File: config.mk
export PLATFORM = ihp-sg13g2
export DESIGN_NAME = add_round_key_stream
export DESIGN_NICKNAME = d
export VERILOG_FILES = /design/src/rtl/ark_pkg.sv /design/src/rtl/ark_load_buf.sv /design/src/rtl/add_round_key_stream.sv
export SDC_FILE = /design/constraint.sdc
export NUM_CORES = 1
export LEC_CHECK = 0
export ABC_AREA = 0
export ABC_CLOCK_PERIOD_IN_PS = 5500
export CAP_MARGIN = 20
export CORE_MARGIN = 20
export CORE_UTILIZATION = 35
export CTS_BUF_LIST = sg13g2_buf_2
export CTS_CLUSTER_DIAMETER = 30
export CTS_CLUSTER_SIZE = 8
export DETAILED_ROUTE_END_ITERATION = 8
export DONT_BUFFER_PORTS = 1
export PLACE_DENSITY_LB_ADDON = 0.3
export SYNTH_ARGS = -nofsm -noshare
export SYNTH_HDL_FRONTEND = slang
export SYNTH_SLANG_ARGS = --single-unit
File: constraint.sdc
create_clock -name clk -period 5.5 [get_ports clk]
set_input_delay 1.1 -clock clk [delete_from_list [all_inputs] [get_ports clk]]
set_output_delay 1.1 -clock clk [all_outputs]
set_load 0.01 [all_outputs]
File: src/rtl/ark_pkg.sv
// Shared types and sizing for the byte-serial AddRoundKey stream stage.
package ark_pkg;

  typedef enum logic {
    LOAD = 1'b0,
    XOR  = 1'b1
  } ark_state_t;

  localparam int ARK_DATA_W = 8;
  localparam int ARK_NBYTES = 16;

  function automatic int ark_cnt_w(input int nbytes);
    return $clog2(nbytes + 1);
  endfunction

endpackage

File: src/rtl/ark_load_buf.sv
// Write-pointer block buffer: accepts NBYTES words, then holds them for indexed reads until cleared.
// Ready drops once full; clear rewinds the pointer so the next block can load.
module ark_load_buf
  import ark_pkg::*;
#(
  parameter  int DATA_W = ARK_DATA_W,
  parameter  int NBYTES = ARK_NBYTES,
  localparam int CNT_W  = ark_cnt_w(NBYTES),
  localparam int IDX_W  = $clog2(NBYTES)
) (
  input  logic              clk,
  input  logic              rst,
  input  logic [DATA_W-1:0] din,
  input  logic              valid,
  output logic              ready,
  output logic              full,
  input  logic              clear,
  input  logic [IDX_W-1:0]  idx,
  output logic [DATA_W-1:0] dout
);

  logic [CNT_W-1:0]  cnt;
  logic [DATA_W-1:0] mem [NBYTES];

  assign full  = (cnt == CNT_W'(NBYTES));
  assign ready = !full;
  assign dout  = mem[idx];

  always_ff @(posedge clk or posedge rst) begin
    if (rst) begin
      cnt <= '0;
    end else if (clear) begin
      cnt <= '0;
    end else if (valid && ready) begin
      cnt <= cnt + CNT_W'(1);
    end
  end

  // Contents are don't-care after reset; only the pointer matters.
  always_ff @(posedge clk) begin
    if (valid && ready) begin
      mem[cnt[IDX_W-1:0]] <= din;
    end
  end

endmodule

File: src/rtl/add_round_key_stream.sv
// Byte-serial AES AddRoundKey: loads a state block and a key block, then streams state^key with last flag.
// First word 2 cycles after final load; holds under dout_ready=0. ARK_KEY_HOLD_EN keeps the key across blocks.
module add_round_key_stream
  import ark_pkg::*;
#(
  parameter  int DATA_W = ARK_DATA_W,
  parameter  int NBYTES = ARK_NBYTES,
  localparam int IDX_W  = $clog2(NBYTES)
) (
  input  logic              clk,
  input  logic              rst,
`ifdef ARK_KEY_HOLD_EN
  input  logic              key_flush,
`endif
  input  logic [DATA_W-1:0] col_din,
  input  logic              col_valid,
  output logic              col_ready,
  input  logic [DATA_W-1:0] key_din,
  input  logic              key_valid,
  output logic              key_ready,
  output logic [DATA_W-1:0] dout,
  output logic              dout_valid,
  input  logic              dout_ready,
  output logic              dout_last,
  output logic              busy
);

  ark_state_t        state, state_nxt;
  logic [IDX_W-1:0]  cz, rd_idx;
  logic              col_full, key_full;
  logic              col_clear, key_clear;
  logic              fire, at_last;
  logic [DATA_W-1:0] col_word, key_word;

  ark_load_buf #(.DATA_W(DATA_W), .NBYTES(NBYTES)) u_col_buf (
    .clk   (clk),
    .rst   (rst),
    .din   (col_din),
    .valid (col_valid),
    .ready (col_ready),
    .full  (col_full),
    .clear (col_clear),
    .idx   (rd_idx),
    .dout  (col_word)
  );

  ark_load_buf #(.DATA_W(DATA_W), .NBYTES(NBYTES)) u_key_buf (
    .clk   (clk),
    .rst   (rst),
    .din   (key_din),
    .valid (key_valid),
    .ready (key_ready),
    .full  (key_full),
    .clear (key_clear),
    .idx   (rd_idx),
    .dout  (key_word)
  );

  assign fire    = dout_valid && dout_ready;
  assign at_last = (cz == IDX_W'(NBYTES - 1));
  // Read the word that will be presented after this edge, so the output register stays one per cycle.
  assign rd_idx  = (fire && !at_last) ? cz + IDX_W'(1) : cz;
  assign busy    = (state == XOR);

  always_comb begin
    state_nxt = state;
    col_clear = 1'b0;
    key_clear = 1'b0;
    case (state)
      LOAD: begin
        if (col_full && key_full) state_nxt = XOR;
      end
      XOR: begin
        if (fire && at_last) begin
          state_nxt = LOAD;
          col_clear = 1'b1;
`ifndef ARK_KEY_HOLD_EN
          key_clear = 1'b1;
`endif
        end
      end
      default: state_nxt = LOAD;
    endcase
`ifdef ARK_KEY_HOLD_EN
    if (key_flush && state == LOAD) key_clear = 1'b1;
`endif
  end

  always_ff @(posedge clk or posedge rst) begin
    if (rst) state <= LOAD;
    else     state <= state_nxt;
  end

  always_ff @(posedge clk or posedge rst) begin
    if (rst) begin
      cz         <= '0;
      dout       <= '0;
      dout_valid <= 1'b0;
      dout_last  <= 1'b0;
    end else if (state == XOR) begin
      if (!dout_valid) begin
        dout       <= col_word ^ key_word;
        dout_valid <= 1'b1;
        dout_last  <= (rd_idx == IDX_W'(NBYTES - 1));
      end else if (fire) begin
        if (at_last) begin
          cz         <= '0;
          dout_valid <= 1'b0;
          dout_last  <= 1'b0;
        end else begin
          cz         <= rd_idx;
          dout       <= col_word ^ key_word;
          dout_last  <= (rd_idx == IDX_W'(NBYTES - 1));
        end
      end
    end
  end

endmodule
-- Word level (Yosys, flattened, before mapping)
Memory sizes are Yosys's and may differ from the RTL's.
Index checks and enable logic that the tools add are counted.
- register bits: 25
- RAM bits: 256
- input port bits: 21
- output and inout bits: 13
- memories: 2
- memories (memory ; depth ; width ; read ports ; clocked after memory_dff ; wr ports ; line ; RTL):
    u_col_buf.mem ; 16 ; 8 ; 1 ; 0 ; 1 ; ark_load_buf.sv:23 ; logic [DATA_W-1:0] mem [NBYTES];
    u_key_buf.mem ; 16 ; 8 ; 1 ; 0 ; 1 ; ark_load_buf.sv:23 ;
- $add $sub $neg: 3
- equality and inequality tests: 6
- muxes and demuxes: 24
- bitwise logic cells: 2
- reduce and logical (&&, ||, !) cells: 14
- operators by type and width (kind ; count):
    8-bit 2-to-1 mux ; 3
    5-bit 2-to-1 mux ; 4
    1-bit 2-to-1 mux ; 14
    5-bit by 1-bit adder with 5-bit output (second input constant) ; 2
    5-bit == test (second input constant) ; 2
    4-bit == test (second input constant) ; 2
    4-bit 2-to-1 mux ; 2
    8-bit bitwise XOR ; 1
    1-bit logical AND ; 6
    3-bit AND reduction ; 2
    4-bit by 1-bit adder with 4-bit output (second input constant) ; 1
    2-bit nonzero test ; 2
    1-bit logical NOT ; 3
    2-bit by 1-bit inequality test with 1-bit output (second input constant) ; 1
    2-bit inequality test (second input constant) ; 1
    1-bit case mux with 2 select lines ; 1
    2-bit AND reduction ; 1
    1-bit NOT ; 1

-- Depth between registers and ports, before layout
Gate-level depths: netlist (run 1).
An unclocked memory read counts as a cell.
- word-level depth: 9
- mapped depth: 13
- gate-level depth less buffers: 8

-- Hierarchy
Synthesis (run 1) repeated with hierarchy kept, for this count alone.
- cell total of the unflattened synthesis: 904
- area total of the unflattened synthesis: 24280.9 um^2
- by module, submodules not included (module ; instances ; cells each ; area an instance (um^2) ; sequential area each (um^2)):
    ark_load_buf at u_col_buf ; 1 ; 415 ; 11424.7 ; 6515.5
    ark_load_buf at u_key_buf ; 1 ; 415 ; 11413.8 ; 6515.5
    add_round_key_stream ; 1 ; 74 ; 1442.4 ; 734.8

-- Least setup slack after synthesis (run 1)
OpenSTA, ideal clock, no wires.
- path kind: input -> register
- start: in dout_ready
- end: reg dout[3]
- setup time: 0.128 ns
- arrival: 2.374 ns
- slack: 2.998 ns
- stages: 12
- buffers on the path: 5
- cell sequence: buf_16 > and4_2 > buf_8 > mux2_2 > buf_8 > buf_16 > buf_16 > mux2_1 > o21ai_1 > nand4_1 > xnor2_1 > o21ai_1
- longest elaborated chain between the ends: 8
- elaborated cells between the ends (all ways): 11
- those cells by class: eq/ne: 1; mux: 4; bitwise: 1; reduce/logical: 3; memory: 2
- ends and longest elaborated chain (what ; line ; RTL):
    start: declaration ; add_round_key_stream.sv:23 ; input logic dout_ready,
    1-bit logical AND * ; add_round_key_stream.sv:59 ; assign fire = dout_valid && dout_ready;
    1-bit logical AND ; add_round_key_stream.sv:62 ; assign rd_idx = (fire && !at_last) ? cz + IDX_W'(1) : cz;
    4-bit 2-to-1 mux ; add_round_key_stream.sv:62 ;
    memory read 16 x 8 bit ; n/a ;
    8-bit bitwise XOR ; add_round_key_stream.sv:102, add_round_key_stream.sv:112 ;
    8-bit 2-to-1 mux ; add_round_key_stream.sv:106 ; if (at_last) begin
    8-bit 2-to-1 mux ; add_round_key_stream.sv:105 ; end else if (fire) begin
    8-bit 2-to-1 mux ; add_round_key_stream.sv:101 ; if (!dout_valid) begin
    end signal: assignment ; add_round_key_stream.sv:102 ; dout <= col_word ^ key_word;
    end signal: assignment ; add_round_key_stream.sv:112 ; dout <= col_word ^ key_word;
    end: declaration ; add_round_key_stream.sv:21 ; output logic [DATA_W-1:0] dout,
Every way passes the cells marked *; elsewhere a longest branch is shown, timed or not. The select of a mux whose other input is x is not followed.
A chain may end at the register's enable or synchronous reset.

-- Final worst setup path (run 1)
- start: in dout_ready
- end: reg dout[0]
Same word-level chain as after synthesis.

==> results of run 1 <==
[worst max path at each step]
stage	start	to	slack, ns
5_1_grt	dout_ready	dout[0]	2.57
2_1_floorplan	dout_ready	dout[3]	3.00
6_report	dout_ready	dout[0]	2.65
3_3_place_gp	dout_ready	dout[0]	2.20
3_5_place_dp	dout_ready	dout[0]	2.12
4_1_cts	dout_ready	dout[0]	2.66
[flip-flops by register name (all words and copies together), names as in the netlist]
name / cells
dout_last: 1
u_col_buf.mem: 128
u_key_buf.cnt: 5
dout: 8
u_key_buf.mem: 128
busy: 1
cz: 4
u_col_buf.cnt: 5
dout_valid: 1
[per-stage QoR]
stage                     utilization  instances  total power, mW
after floorplan                     -       1573             5.54
after global placement          0.370       1505             5.92
after detailed placement        0.370       1505             5.96
after CTS                       0.388       1655             6.93
after global routing            0.388       1655             7.25
final                           0.388       1655             6.92
[report_power, final]
| group | switching [mW] | internal [mW] | total (mW) |
|---|---|---|---|
| Clock | 0.596 | 0.402 | 1.00 |
| Combinational | 0.657 | 0.834 | 1.49 |
| Sequential | 0.397 | 4.03 | 4.43 |
| Total | 1.65 | 5.27 | 6.92 |
[cells by family after synthesis]
group | share of synthesized area
other | 0.000277
xor gates and xnor gates | 0.0111
buffers and inverters | 0.0581
and+or+nand+nor | 0.118
DFF | 0.526
muxes | 0.222
AOI/OAI and AO/OA | 0.0650
[metal layers]
metal,up-vias,GRT usage,wire length [um]
Metal4,2,0,1420
Metal1,5127,-,-
Metal2,4756,0.163,26300
Metal3,221,0.126,25800
Metal5,-,0,38
[cell usage after synthesis, drive strengths merged]
| cell type | number | area (um^2) |
|---|---|---|
| or4 | 2 | 29.0 |
| nand3b | 5 | 63.5 |
| and3 | 2 | 25.4 |
| mux2 | 316 | 5740 |
| and2 | 7 | 63.5 |
| dfrbpq | 281 | 13800 |
| tiehi | 1 | 7.26 |
| xnor2 | 15 | 218 |
| a21oi | 55 | 515 |
| nor4 | 16 | 261 |
| buf | 137 | 1420 |
| nand2 | 145 | 1060 |
| nand2b | 10 | 90.7 |
| o21ai | 97 | 880 |
| nor2b | 6 | 54.4 |
| a221oi | 11 | 160 |
| nor3 | 11 | 99.8 |
| and4 | 1 | 16.3 |
| mux4 | 2 | 76.2 |
| nor2 | 98 | 719 |
| a21o | 4 | 50.8 |
| xor2 | 5 | 72.6 |
| a22oi | 9 | 97.6 |
| nand3 | 42 | 381 |
| nand4 | 15 | 163 |
| or2 | 6 | 54.4 |
| inv | 18 | 98.0 |
| or3 | 1 | 12.7 |
[cell type report]
cell class              count  area share
clock buffers              97      0.0310
clock inverters            53      0.0147
inverters                  18     0.00345
multi-input cells         881       0.384
flip-flops and latches    281       0.484
tie cells                 256      0.0654
repair buffers             69      0.0176
[critical path, delay by kind of cell]
kind                   cells  cell delay [ns]
XOR/XNOR                   1             0.11
AO/OA/AOI/OAI              2             0.35
multiplexers               2             0.45
buffers and inverters      4             0.89
AND/OR/NAND/NOR            2             0.30
==> summary by stage, run 1 <==
Synthesis
The cell area after synthesis is 0.0262 mm^2. The cell count after synthesis came out at 1,318. The average cell area after synthesis is approximately 20 um^2. The flip-flop and latch count after synthesis is 281. For this run, the number of Yosys warnings is 1. For this run, the register share of the synthesized area comes to 0.526.

The number of distinct library cells after synthesis is 37.

Cells and area
Of the cells placed in the final design, the portion with a size suffix greater than 1 is 0.0900. Leaving out fill and tap cells, the most frequent cell in the layout is mux2_1. In the final layout, the multi-input gates occupy 0.0109 mm^2.

Fill cells in the final layout number ~4,500. The net count of the finished layout is 1,625. The layout overhead on the synthesized area is 8.50%. The number of antenna diodes in the final layout is 0. The library cells used most frequently in the layout, excluding fill and tap cells, are mux2_1 (315), dfrbpq_1 (281), tiehi (256). The sequential standard cell area is approximately 0.014 mm^2. With fillers left out, the area of the finished cells amounts to between 0.02 and 0.03 mm^2.

Place
The post-placement setup slack is 2.12 ns. The final RePlAce weighted congestion is 0.483. The half-perimeter wire length of the detailed placement result is about 40 mm. The cell area after placement is approximately 0.027 mm^2. In this run the tool buffered the top-level ports with 0 buffer cells.

Clock tree
The total clock sinks is 281. The worst-case clock buffer depth is 3. TritonCTS created 97 clock buffers. The H-tree depth is 4. The number of hold-repair buffers added at the cts stage is 0. The post-CTS setup repair buffer count is 0. The clock tree from TritonCTS is built. The master cell of the clock root buffer is buf_2. The clock transition at the registers of the reported paths is around 0.050 ns.

At the later pin of the worst-skew pair, clock insertion delay measures between 0.5 and 0.6 ns. Post-CTS repair changed the size of 0 cells.

Worst setup path
The destination of the worst register-to-register timing path is dout[6]. The count of cells along the worst register-to-register path is 12. The setup check on the worst reg-to-reg path leaves a slack of 2.81 ns. Of all nets on the critical path, the largest fanout is 8.

The startpoint type of the worst setup path is a primary input. Data on the critical path arrives at its endpoint at 3.21 ns. STA puts the critical path data required time at 5.86 ns.

The worst setup path is of the primary input to flop kind. The worst setup path is captured at a flop. The origin of the critical flop-to-flop path is dout_valid.

The cell seen most often among critical-path stages is buf_1. The stage delay of the slowest cell on the critical path is 0.28 ns. Walking the worst path, the cells encountered are and4_2, mux2_2, buf_1, buf_1, buf_1, buf_1, mux4_1, a221oi_1, nor4_2, xnor2_1, o21ai_1.

The largest individual stage delay along the critical path comes from the cell mux4_1.

Floorplan
During tapcell insertion the tool placed 0 well taps. The area of the die is 0.0983 mm^2. The row count is 71. The height of the die is 314 um. The I/O pin count is 34. The initial utilization of the core area, before any placement, comes to 0.357. The standard cell core area is between 0.07 and 0.08 mm^2. The die span in x is between 300 and 400 um.

Detailed routing
The remaining design rule violation count is 0. After detailed routing, the number of vias per cell comes to 6.11. After detailed routing, the average wire length per cell comes to 32.4 um.

For this block, the routed nets add up to 53.6 mm of wire. The count of antenna-violating nets left after detailed routing is 0. In this run, the number of DRC markers left after iteration 0 of detailed routing was 468. Across all layers, the routed design uses 10,106 vias. Before antenna repair, the detailed router went through 4 iterations.

Outcome
The checks that failed: max-fanout violations. The run finished, with violations left.

STA
The max-slew violation count is 0. The total negative setup slack is 0 ns. Setup repair after global routing left no endpoint under its margin. The count of endpoints failing setup in the final report is 0. The post-route minimum period is 2.85 ns. The minimum hold slack is 0.307 ns. The number of max-fanout violations in the final report was 1.

Timing would allow up to 0.350 GHz. Setup slack on the critical path of the routed design comes to between 2 and 3 ns. For the final database, setup skew stands at 0.0334 ns. At the pin with the least slew margin, the transition time is 0.731 ns. The final period utilization is 0.519. The headroom to the max-slew limit is 0.709.

The number of failing hold endpoints at the final stage is 0.

Global routing
The aggregate global routing overflow is 0. The number of global-route vias before repair is 10,563. The first global-routing pass estimated 80.0 mm of wire.

Across every metal layer, demand over resource in global routing totals 0.0716. The initial antenna violation count came to 0. The largest net degree at the start of global routing is 17.

Worst hold path
The path class of the tightest hold or removal check is flop to flop. The number of cells on the worst hold path is 2. In this run the most critical hold path is launched from u_key_buf.mem[0][3].

The path with the worst hold slack has its endpoint at u_key_buf.mem[0][3].

Pwr
IR analysis of the VDD net gives a maximum drop of 2.94 mV. The power density relative to cell area is 244 mW/mm^2. The leakage power summed over all cells is 2930 nW.

Job
Max-cap violations in this run came to 0.
Power figures use the tool's default switching activity.
==> inputs of run 2 (changes only) <==
--- a/config.mk
+++ b/config.mk
@@ -6,7 +6,7 @@
 export NUM_CORES = 1
 export LEC_CHECK = 0
 export ABC_AREA = 0
-export ABC_CLOCK_PERIOD_IN_PS = 5500
+export ABC_CLOCK_PERIOD_IN_PS = 2600
 export CAP_MARGIN = 20
 export CORE_MARGIN = 20
 export CORE_UTILIZATION = 35
==> constraint.sdc (replaced) <==
create_clock -name clk -period 2.6 [get_ports clk]
set_input_delay 0.52 -clock clk [delete_from_list [all_inputs] [get_ports clk]]
set_output_delay 0.52 -clock clk [all_outputs]
set_load 0.01 [all_outputs]
==> summary by stage, run 2 (synthesized netlist as in run 1, its figures left out) <==
Detailed routing
The remaining design rule violation count is 0 (unchanged). The final wirelength is 54.9 mm (was 53.6 mm). The DRC marker count from the first detailed-route iteration came to 542 (was 468). The vias per cell came to 5.95 (was 6.11).

The count of antenna-violating nets left after detailed routing is 0 (unchanged). The routed via count is 10,099 (was 10,106). The wire length per cell is 32.4 um (about the same).

The number of iterations in the first detailed-routing pass is 5 (was 4).

Pwr
The switching portion of total power is 0.239 (was 0.238). The combinational power share is 0.217 (was 0.215). The largest voltage drop on the vdd net is 9.08 mV (was 2.94 mV). The switching power total is 3.55 mW (was 1.65 mW).

The proportion of power drawn by the clock network was 0.151 (was 0.145). The leakage power summed over all cells is 2900 nW (was 2930 nW). The share of total power in sequential cells is 0.632 (was 0.640). The power density relative to cell area was 516 mW/mm^2 (was 244 mW/mm^2).

The internal power contribution is 11.3 mW (was 5.27 mW).

Global routing
The number of global-route vias before repair is 10,437 (was 10,563). The aggregate global-route resource usage came to 0.0726 (was 0.0716). The initial antenna violation count is 1 (was 0).

The first-pass GRT wire length came to 80.8 mm (was 80.0 mm). The largest net degree at the start of global routing is 17 (unchanged). The aggregate global routing overflow was 0 (unchanged).

Worst hold path
The origin of the worst min-delay path is col_din[1] (was u_key_buf.mem[0][3]). The worst min-delay path category is primary input to flop (was flop to flop).

Clock tree
The clock insertion delay at the later pin of the skew report is 0.54 ns (was 0.51 ns). The total clock sinks is 281 (unchanged). The clock transition at the registers of the reported paths is 0.07 ns (was 0.05 ns). The post-cts resize count was 0 (unchanged). The master cell of the clock root buffer is buf_2 (unchanged).

The worst-case clock buffer depth is 3 (unchanged). The clock tree from TritonCTS is built (unchanged). The total clock buffers created by CTS is 103 (was 97). The number of hold-repair buffers added at the cts stage is 0 (unchanged). The post-CTS setup repair buffer count was 0 (unchanged).

The H-tree depth is 4 (unchanged).

Worst setup path
The type of the worst setup path is flop to flop (was primary input to flop). The critical path required time is 2.97 ns (was 5.86 ns). The critical path launch point is cz[1] (was dout_ready). The origin of the critical flop-to-flop path is cz[1] (was dout_valid). The startpoint type of the worst setup path is a flop (was primary input).

The maximum fanout along the worst path is 7 (was 8). The arrival time of the worst setup path is 2.64 ns (was 3.21 ns). The endpoint class of the critical path is a flop (unchanged).

STA
Timing would allow up to roughly 0.44 GHz. The minimum hold slack was 0.0981 ns (was 0.307 ns). RSZ-0062 raised after global routing: no (unchanged).

The clock skew after layout was 0.0425 ns (was 0.0334 ns). The post-route minimum period is around 2.3 ns. The headroom to the max-slew limit was 0.705 (was 0.709).

The number of max-fanout violations in the final report is 1 (unchanged). The final period utilization is 0.874. The number of failing hold endpoints at the final stage is 0 (unchanged). The count of endpoints failing setup in the final report was 0 (unchanged). The post-layout worst setup margin came to 0.329 ns (was 2.65 ns). The total negative setup slack is 0 ns (unchanged). The worst-margin pin slew is 0.739 ns (was 0.731 ns). The max-slew violation count is 0 (unchanged).

Floorplan
The initial core utilization came to 0.357 (unchanged). The I/O pin count was 34 (unchanged). The die span in x is 314 um (unchanged). The standard cell core area is 0.0733 mm^2 (unchanged). The row count came to 71 (unchanged). The count of inserted tapcells is 0 (unchanged). The area of the die is 0.0983 mm^2 (unchanged). The height of the die is 314 um (unchanged).

Cells and area
The most common cell after layout, fill and taps aside was mux2_1 (unchanged). The post-route cell area came to 0.0288 mm^2 (was 0.0284 mm^2). The layout overhead on the synthesized area is 9.85% (was 8.50%). The number of inserted diodes came to 0 (unchanged). The layout cell share with drive strength beyond 1 is 0.102 (was 0.0900).

The post-layout net count is 1,653 (was 1,625). Highest-count cells in the layout ignoring fill and taps: mux2_1 (315), dfrbpq_1 (281), tiehi (256) (unchanged). The number of filler instances in the final layout is 4,524 (was 4,514).

Outcome
Result of the run: complete, but fails checks (unchanged). Failing checks: max-fanout violations (unchanged).

Place
The number of I/O port buffers came to 0 (unchanged). The final RePlAce weighted congestion is 0.494 (was 0.483). The post-placement setup slack is 0.200 ns (was 2.12 ns). The cell area after placement is 0.0273 mm^2 (was 0.0271 mm^2). The half-perimeter wire length of the detailed placement result is 40.6 mm (was 39.7 mm).

Job
The number of violations of the max-capacitance limit is 0 (unchanged).
run 2: cell count changes in the layout (fill, tap and decap cells not counted):
cell,before,now
inv_2,17,22
buf_8,0,2
buf_1,69,82
buf_2,97,119
inv_1,36,41
buf_4,0,1
inv_4,18,12
run 2: per-stage QoR:
stage,utilization,total power [mW],instances
floorplan,-,11.7,1573
global placement,0.373,12.6,1527
detailed placement,0.373,12.7,1527
CTS,0.393,14.9,1697
global route,0.393,15.5,1697
finish,0.393,14.8,1697
run 2: final cells by class:
cell class / count / area, um^2 / share of cell area
repair buffers: 91 / 711 / 0.0247
flip-flops and latches: 281 / 13800 / 0.478
clock inverters: 57 / 415 / 0.0144
tie cells: 256 / 1860 / 0.0646
clock buffers: 113 / 1030 / 0.0356
multi-input cells: 881 / 10900 / 0.379
inverters: 18 / 98.0 / 0.00341
run 2: final timing paths:
kind                                         to  slack (ns)  cells past startpoint
max                                     dout[1]        0.33                     12
min                        u_col_buf.mem[10][1]         0.1                      1
max reg2reg                             dout[1]        0.33                     12
min reg2reg                 u_col_buf.mem[0][3]        0.31                      2
max in group asynchronous                 cz[2]        1.62                      3
min in group asynchronous               dout[7]        0.38                      1
run 2: per-layer routing:
metal / up-vias / GRT usage / wire length [um]
Metal1: 5191 / - / -
Metal2: 4703 / 0.174 / 28100
Metal3: 201 / 0.121 / 25500
Metal4: 4 / 0.000564 / 1330
Metal5: - / 0 / 16
run 2: power by group through the flow:
| stage | clock network, mW | logic (mW) | registers (mW) |
|---|---|---|---|
| floorplan | 0 | 2.62 | 9.09 |
| global placement | 0 | 3.13 | 9.45 |
| detailed placement | 0 | 3.18 | 9.49 |
| CTS | 2.24 | 3.21 | 9.40 |
| global route | 2.46 | 3.52 | 9.54 |
| finish | 2.24 | 3.22 | 9.39 |
run 2: critical path, stage by stage (launching register included):
cell and delay, ns:
dfrbpq_1 0.22, buf_1 0.15, and4_2 0.26, buf_1 0.19
buf_1 0.20, nand2b_1 0.23, buf_1 0.15, o21ai_1 0.10
o21ai_1 0.09, nand4_1 0.09, a22oi_1 0.21, xnor2_1 0.16
o21ai_1 0.10
==> inputs of run 3 (changes only) <==
==> constraint.sdc (replaced) <==
create_clock -name clk -period 2.6 [get_ports clk]
set_input_delay 0.39 -clock clk [delete_from_list [all_inputs] [get_ports clk]]
set_output_delay 0.39 -clock clk [all_outputs]
set_load 0.01 [all_outputs]
==> summary by stage, run 3 (synthesized netlist as in run 1, its figures left out) <==
Detailed routing
The DRC marker count from the first detailed-route iteration is 467 (was 542). The number of iterations in the first detailed-routing pass was 5 (unchanged). The count of antenna-violating nets left after detailed routing came to 0 (unchanged).

The wire length per cell is 32.4 um (about the same). The remaining design rule violation count is 0 (unchanged). The final wirelength is 55.5 mm (was 54.9 mm). The vias per cell came to 5.94 (was 5.95). The routed via count came to 10,189 (was 10,099).

Outcome
Result of the run: complete, but fails checks (unchanged). Failing checks: max-fanout violations (unchanged).

Cells and area
Highest-count cells in the layout ignoring fill and taps: mux2_1 (315), dfrbpq_1 (281), tiehi (256) (unchanged). The layout cell share with drive strength beyond 1 was 0.0986 (was 0.102). The post-layout net count is 1,678 (was 1,653). The most common cell after layout, fill and taps aside is mux2_1 (unchanged). The post-route non-filler standard cell count came to 1,714 (was 1,697).

The layout overhead on the synthesized area is 11.7% (was 9.85%). The post-route cell area came to 0.0293 mm^2 (was 0.0288 mm^2). The utilization after layout came to 0.399 (was 0.393). The number of inserted diodes came to 0 (unchanged).

Pwr
The share of total power in sequential cells is 0.630 (was 0.632). The combinational power share is 0.222 (was 0.217). The switching portion of total power is 0.244 (was 0.239).

The power density relative to cell area is 508 mW/mm^2 (was 516 mW/mm^2). The switching power total is 3.62 mW (was 3.55 mW). The internal power contribution was 11.2 mW (was 11.3 mW). The total power draw is 14.9 mW (was 14.8 mW).

The leakage power summed over all cells is 2890 nW (was 2900 nW). The proportion of power drawn by the clock network came to 0.147 (was 0.151). The largest voltage drop on the vdd net is 9.29 mV (was 9.08 mV).

Worst setup path
The number of gates on the worst path with buffers counted is 10 (was 12). The cell seen most often among critical-path stages is buf_1 (unchanged). The endpoint class of the critical path is a flop (unchanged). Chain of cells forming the critical path: and4_2, mux2_1, buf_1, buf_1, nand2_1, nand3_1, nand4_1, a22oi_1, xnor2_1, o21ai_1 (was buf_1, and4_2, buf_1, buf_1, nand2b_1, buf_1, o21ai_1, o21ai_1, nand4_1, a22oi_1, xnor2_1, o21ai_1). The maximum fanout along the worst path is 8 (was 7). The stage delay of the slowest cell on the critical path came to 0.29 ns (was 0.26 ns). The cell with the biggest individual delay on the critical path is buf_1 (was and4_2). The startpoint type of the worst setup path was a flop (unchanged). The origin of the critical flop-to-flop path is cz[1] (unchanged). The type of the worst setup path is flop to flop (unchanged).

The critical path launch point was cz[1] (unchanged). The slack of the worst reg-to-reg path is 0.24 ns (was 0.33 ns). The cell class contributing the biggest share of worst-path delay is simple AND/OR/NAND/NOR gates (was buffers and inverters). The count of cells along the worst register-to-register path was 10 (was 12).

The destination of the worst register-to-register timing path is dout[6] (was dout[1]). The worst setup path endpoint is dout[6] (was dout[1]). The worst path buffer plus inverter count is 2 (was 4). The critical path required time is 2.95 ns (was 2.97 ns). The arrival time of the worst setup path is 2.71 ns (was 2.64 ns).

STA
The achievable clock frequency was 0.424 GHz (was 0.440 GHz). The post-route minimum period is 2.36 ns (was 2.27 ns). The worst-margin pin slew was 0.705 ns (was 0.739 ns). The number of failing hold endpoints at the final stage is 0 (unchanged). The count of endpoints failing setup in the final report came to 0 (unchanged). The max-slew violation count is 0 (unchanged). The total negative setup slack came to 0 ns (unchanged). The number of max-fanout violations in the final report was 17 (was 1). The headroom to the max-slew limit is 0.719 (was 0.705). The clock skew after layout is 0.0314 ns (was 0.0425 ns). RSZ-0062 raised after global routing: no (unchanged). The post-layout worst setup margin is 0.239 ns (was 0.329 ns). The final period utilization is 0.908 (was 0.874). The minimum hold slack is 0.0793 ns (was 0.0981 ns).

Place
The post-placement setup slack is 0.00532 ns (was 0.200 ns). The final RePlAce weighted congestion is 0.484 (was 0.494). The number of I/O port buffers was 0 (unchanged). The half-perimeter wire length of the detailed placement result is 39.5 mm (was 40.6 mm). The cell area after placement came to 0.0273 mm^2 (about the same). The post-placement cell count came to 1,519 (was 1,527).

Worst hold path
The worst min-delay path category is primary input to flop (unchanged).

Clock tree
The clock tree from TritonCTS is built (unchanged). The H-tree depth came to 4 (unchanged). The clock insertion delay at the later pin of the skew report was 0.50 ns (was 0.54 ns). The total clock sinks is 281 (unchanged). The clock transition at the registers of the reported paths came to 0.07 ns (about the same). The total clock buffers created by CTS is 97 (was 103).

The master cell of the clock root buffer is buf_2 (unchanged). The worst-case clock buffer depth was 3 (unchanged).

Floorplan
The row count is 71 (unchanged). The I/O pin count was 34 (unchanged). The area of the die came to 0.0983 mm^2 (unchanged). The height of the die was 314 um (unchanged). The die span in x is 314 um (unchanged).

The initial core utilization is 0.357 (unchanged). The standard cell core area is 0.0733 mm^2 (unchanged). The count of inserted tapcells was 0 (unchanged).

Job
The number of violations of the max-capacitance limit is 0 (unchanged).

Global routing
The initial antenna violation count was 0 (was 1). The aggregate global-route resource usage is 0.0730 (was 0.0726). The largest net degree at the start of global routing was 17 (unchanged). The number of global-route vias before repair is 10,680 (was 10,437). The aggregate global routing overflow is 0 (unchanged). The first-pass GRT wire length is 81.9 mm (was 80.8 mm).
[run 3: cell types whose count changed in the layout (fill, tap and decap cells not counted), sizes merged]
cell         before  now
inv              75   77
dlygate4sd3       0   37
buf             204  182
[run 3: how the worst min path moves through the flow]
stage,startpoint,end,depth (start not counted),slack (ns)
2_1_floorplan,u_col_buf.mem[4][3],u_col_buf.mem[4][3],2,0.28
3_3_place_gp,u_key_buf.mem[7][2],u_key_buf.mem[7][2],2,0.30
3_5_place_dp,u_key_buf.mem[7][4],u_key_buf.mem[7][4],2,0.30
4_1_cts,col_din[5],u_col_buf.mem[8][5],1,0.0002
5_1_grt,key_valid,u_key_buf.cnt[2],3,0.02
6_report,key_valid,u_key_buf.cnt[1],3,0.08
[run 3: power by group through the flow]
stage | logic (mW) | registers (mW) | clock network (mW)
6_report | 3.30 | 9.37 | 2.19
5_1_grt | 3.64 | 9.53 | 2.40
4_1_cts | 3.25 | 9.38 | 2.18
3_5_place_dp | 3.19 | 9.47 | 0
3_3_place_gp | 3.16 | 9.43 | 0
2_1_floorplan | 2.62 | 9.09 | 0
[run 3: per-layer routing]
layer,routed length (um),up-vias,GRT usage,part of all wire
Metal3,26100,188,0.126,0.47
Metal4,1120,0,0,0.020
Metal1,-,5246,-,-
Metal5,0,-,0,0
Metal2,28200,4755,0.170,0.51
[run 3: worst register-to-register path, stage by stage, from the launching register on]
cell and delay, ns:
dfrbpq_1 0.26, and4_2 0.27, mux2_1 0.23, buf_1 0.29, buf_1 0.22, nand2_1 0.08, nand3_1 0.07, nand4_1 0.25
a22oi_1 0.30, xnor2_1 0.14, o21ai_1 0.11
[run 3: repair_timing]
action | CTS | global route
gates resized for setup | 0 | 0
setup buffers | 0 | 2
hold buffers | 17 | 20
endpoints found under the hold margin | 34 | 214
setup endpoints to repair | 0 | 1
[run 3: cell type report]
cell class,count,area [um^2]
fill,4475,44000
sequential,281,13800
multi-input combinational,881,10900
tie,256,1860
timing repair buffer,122,1280
clock buffer,97,880
clock inverter,59,488
inverter,18,98.0
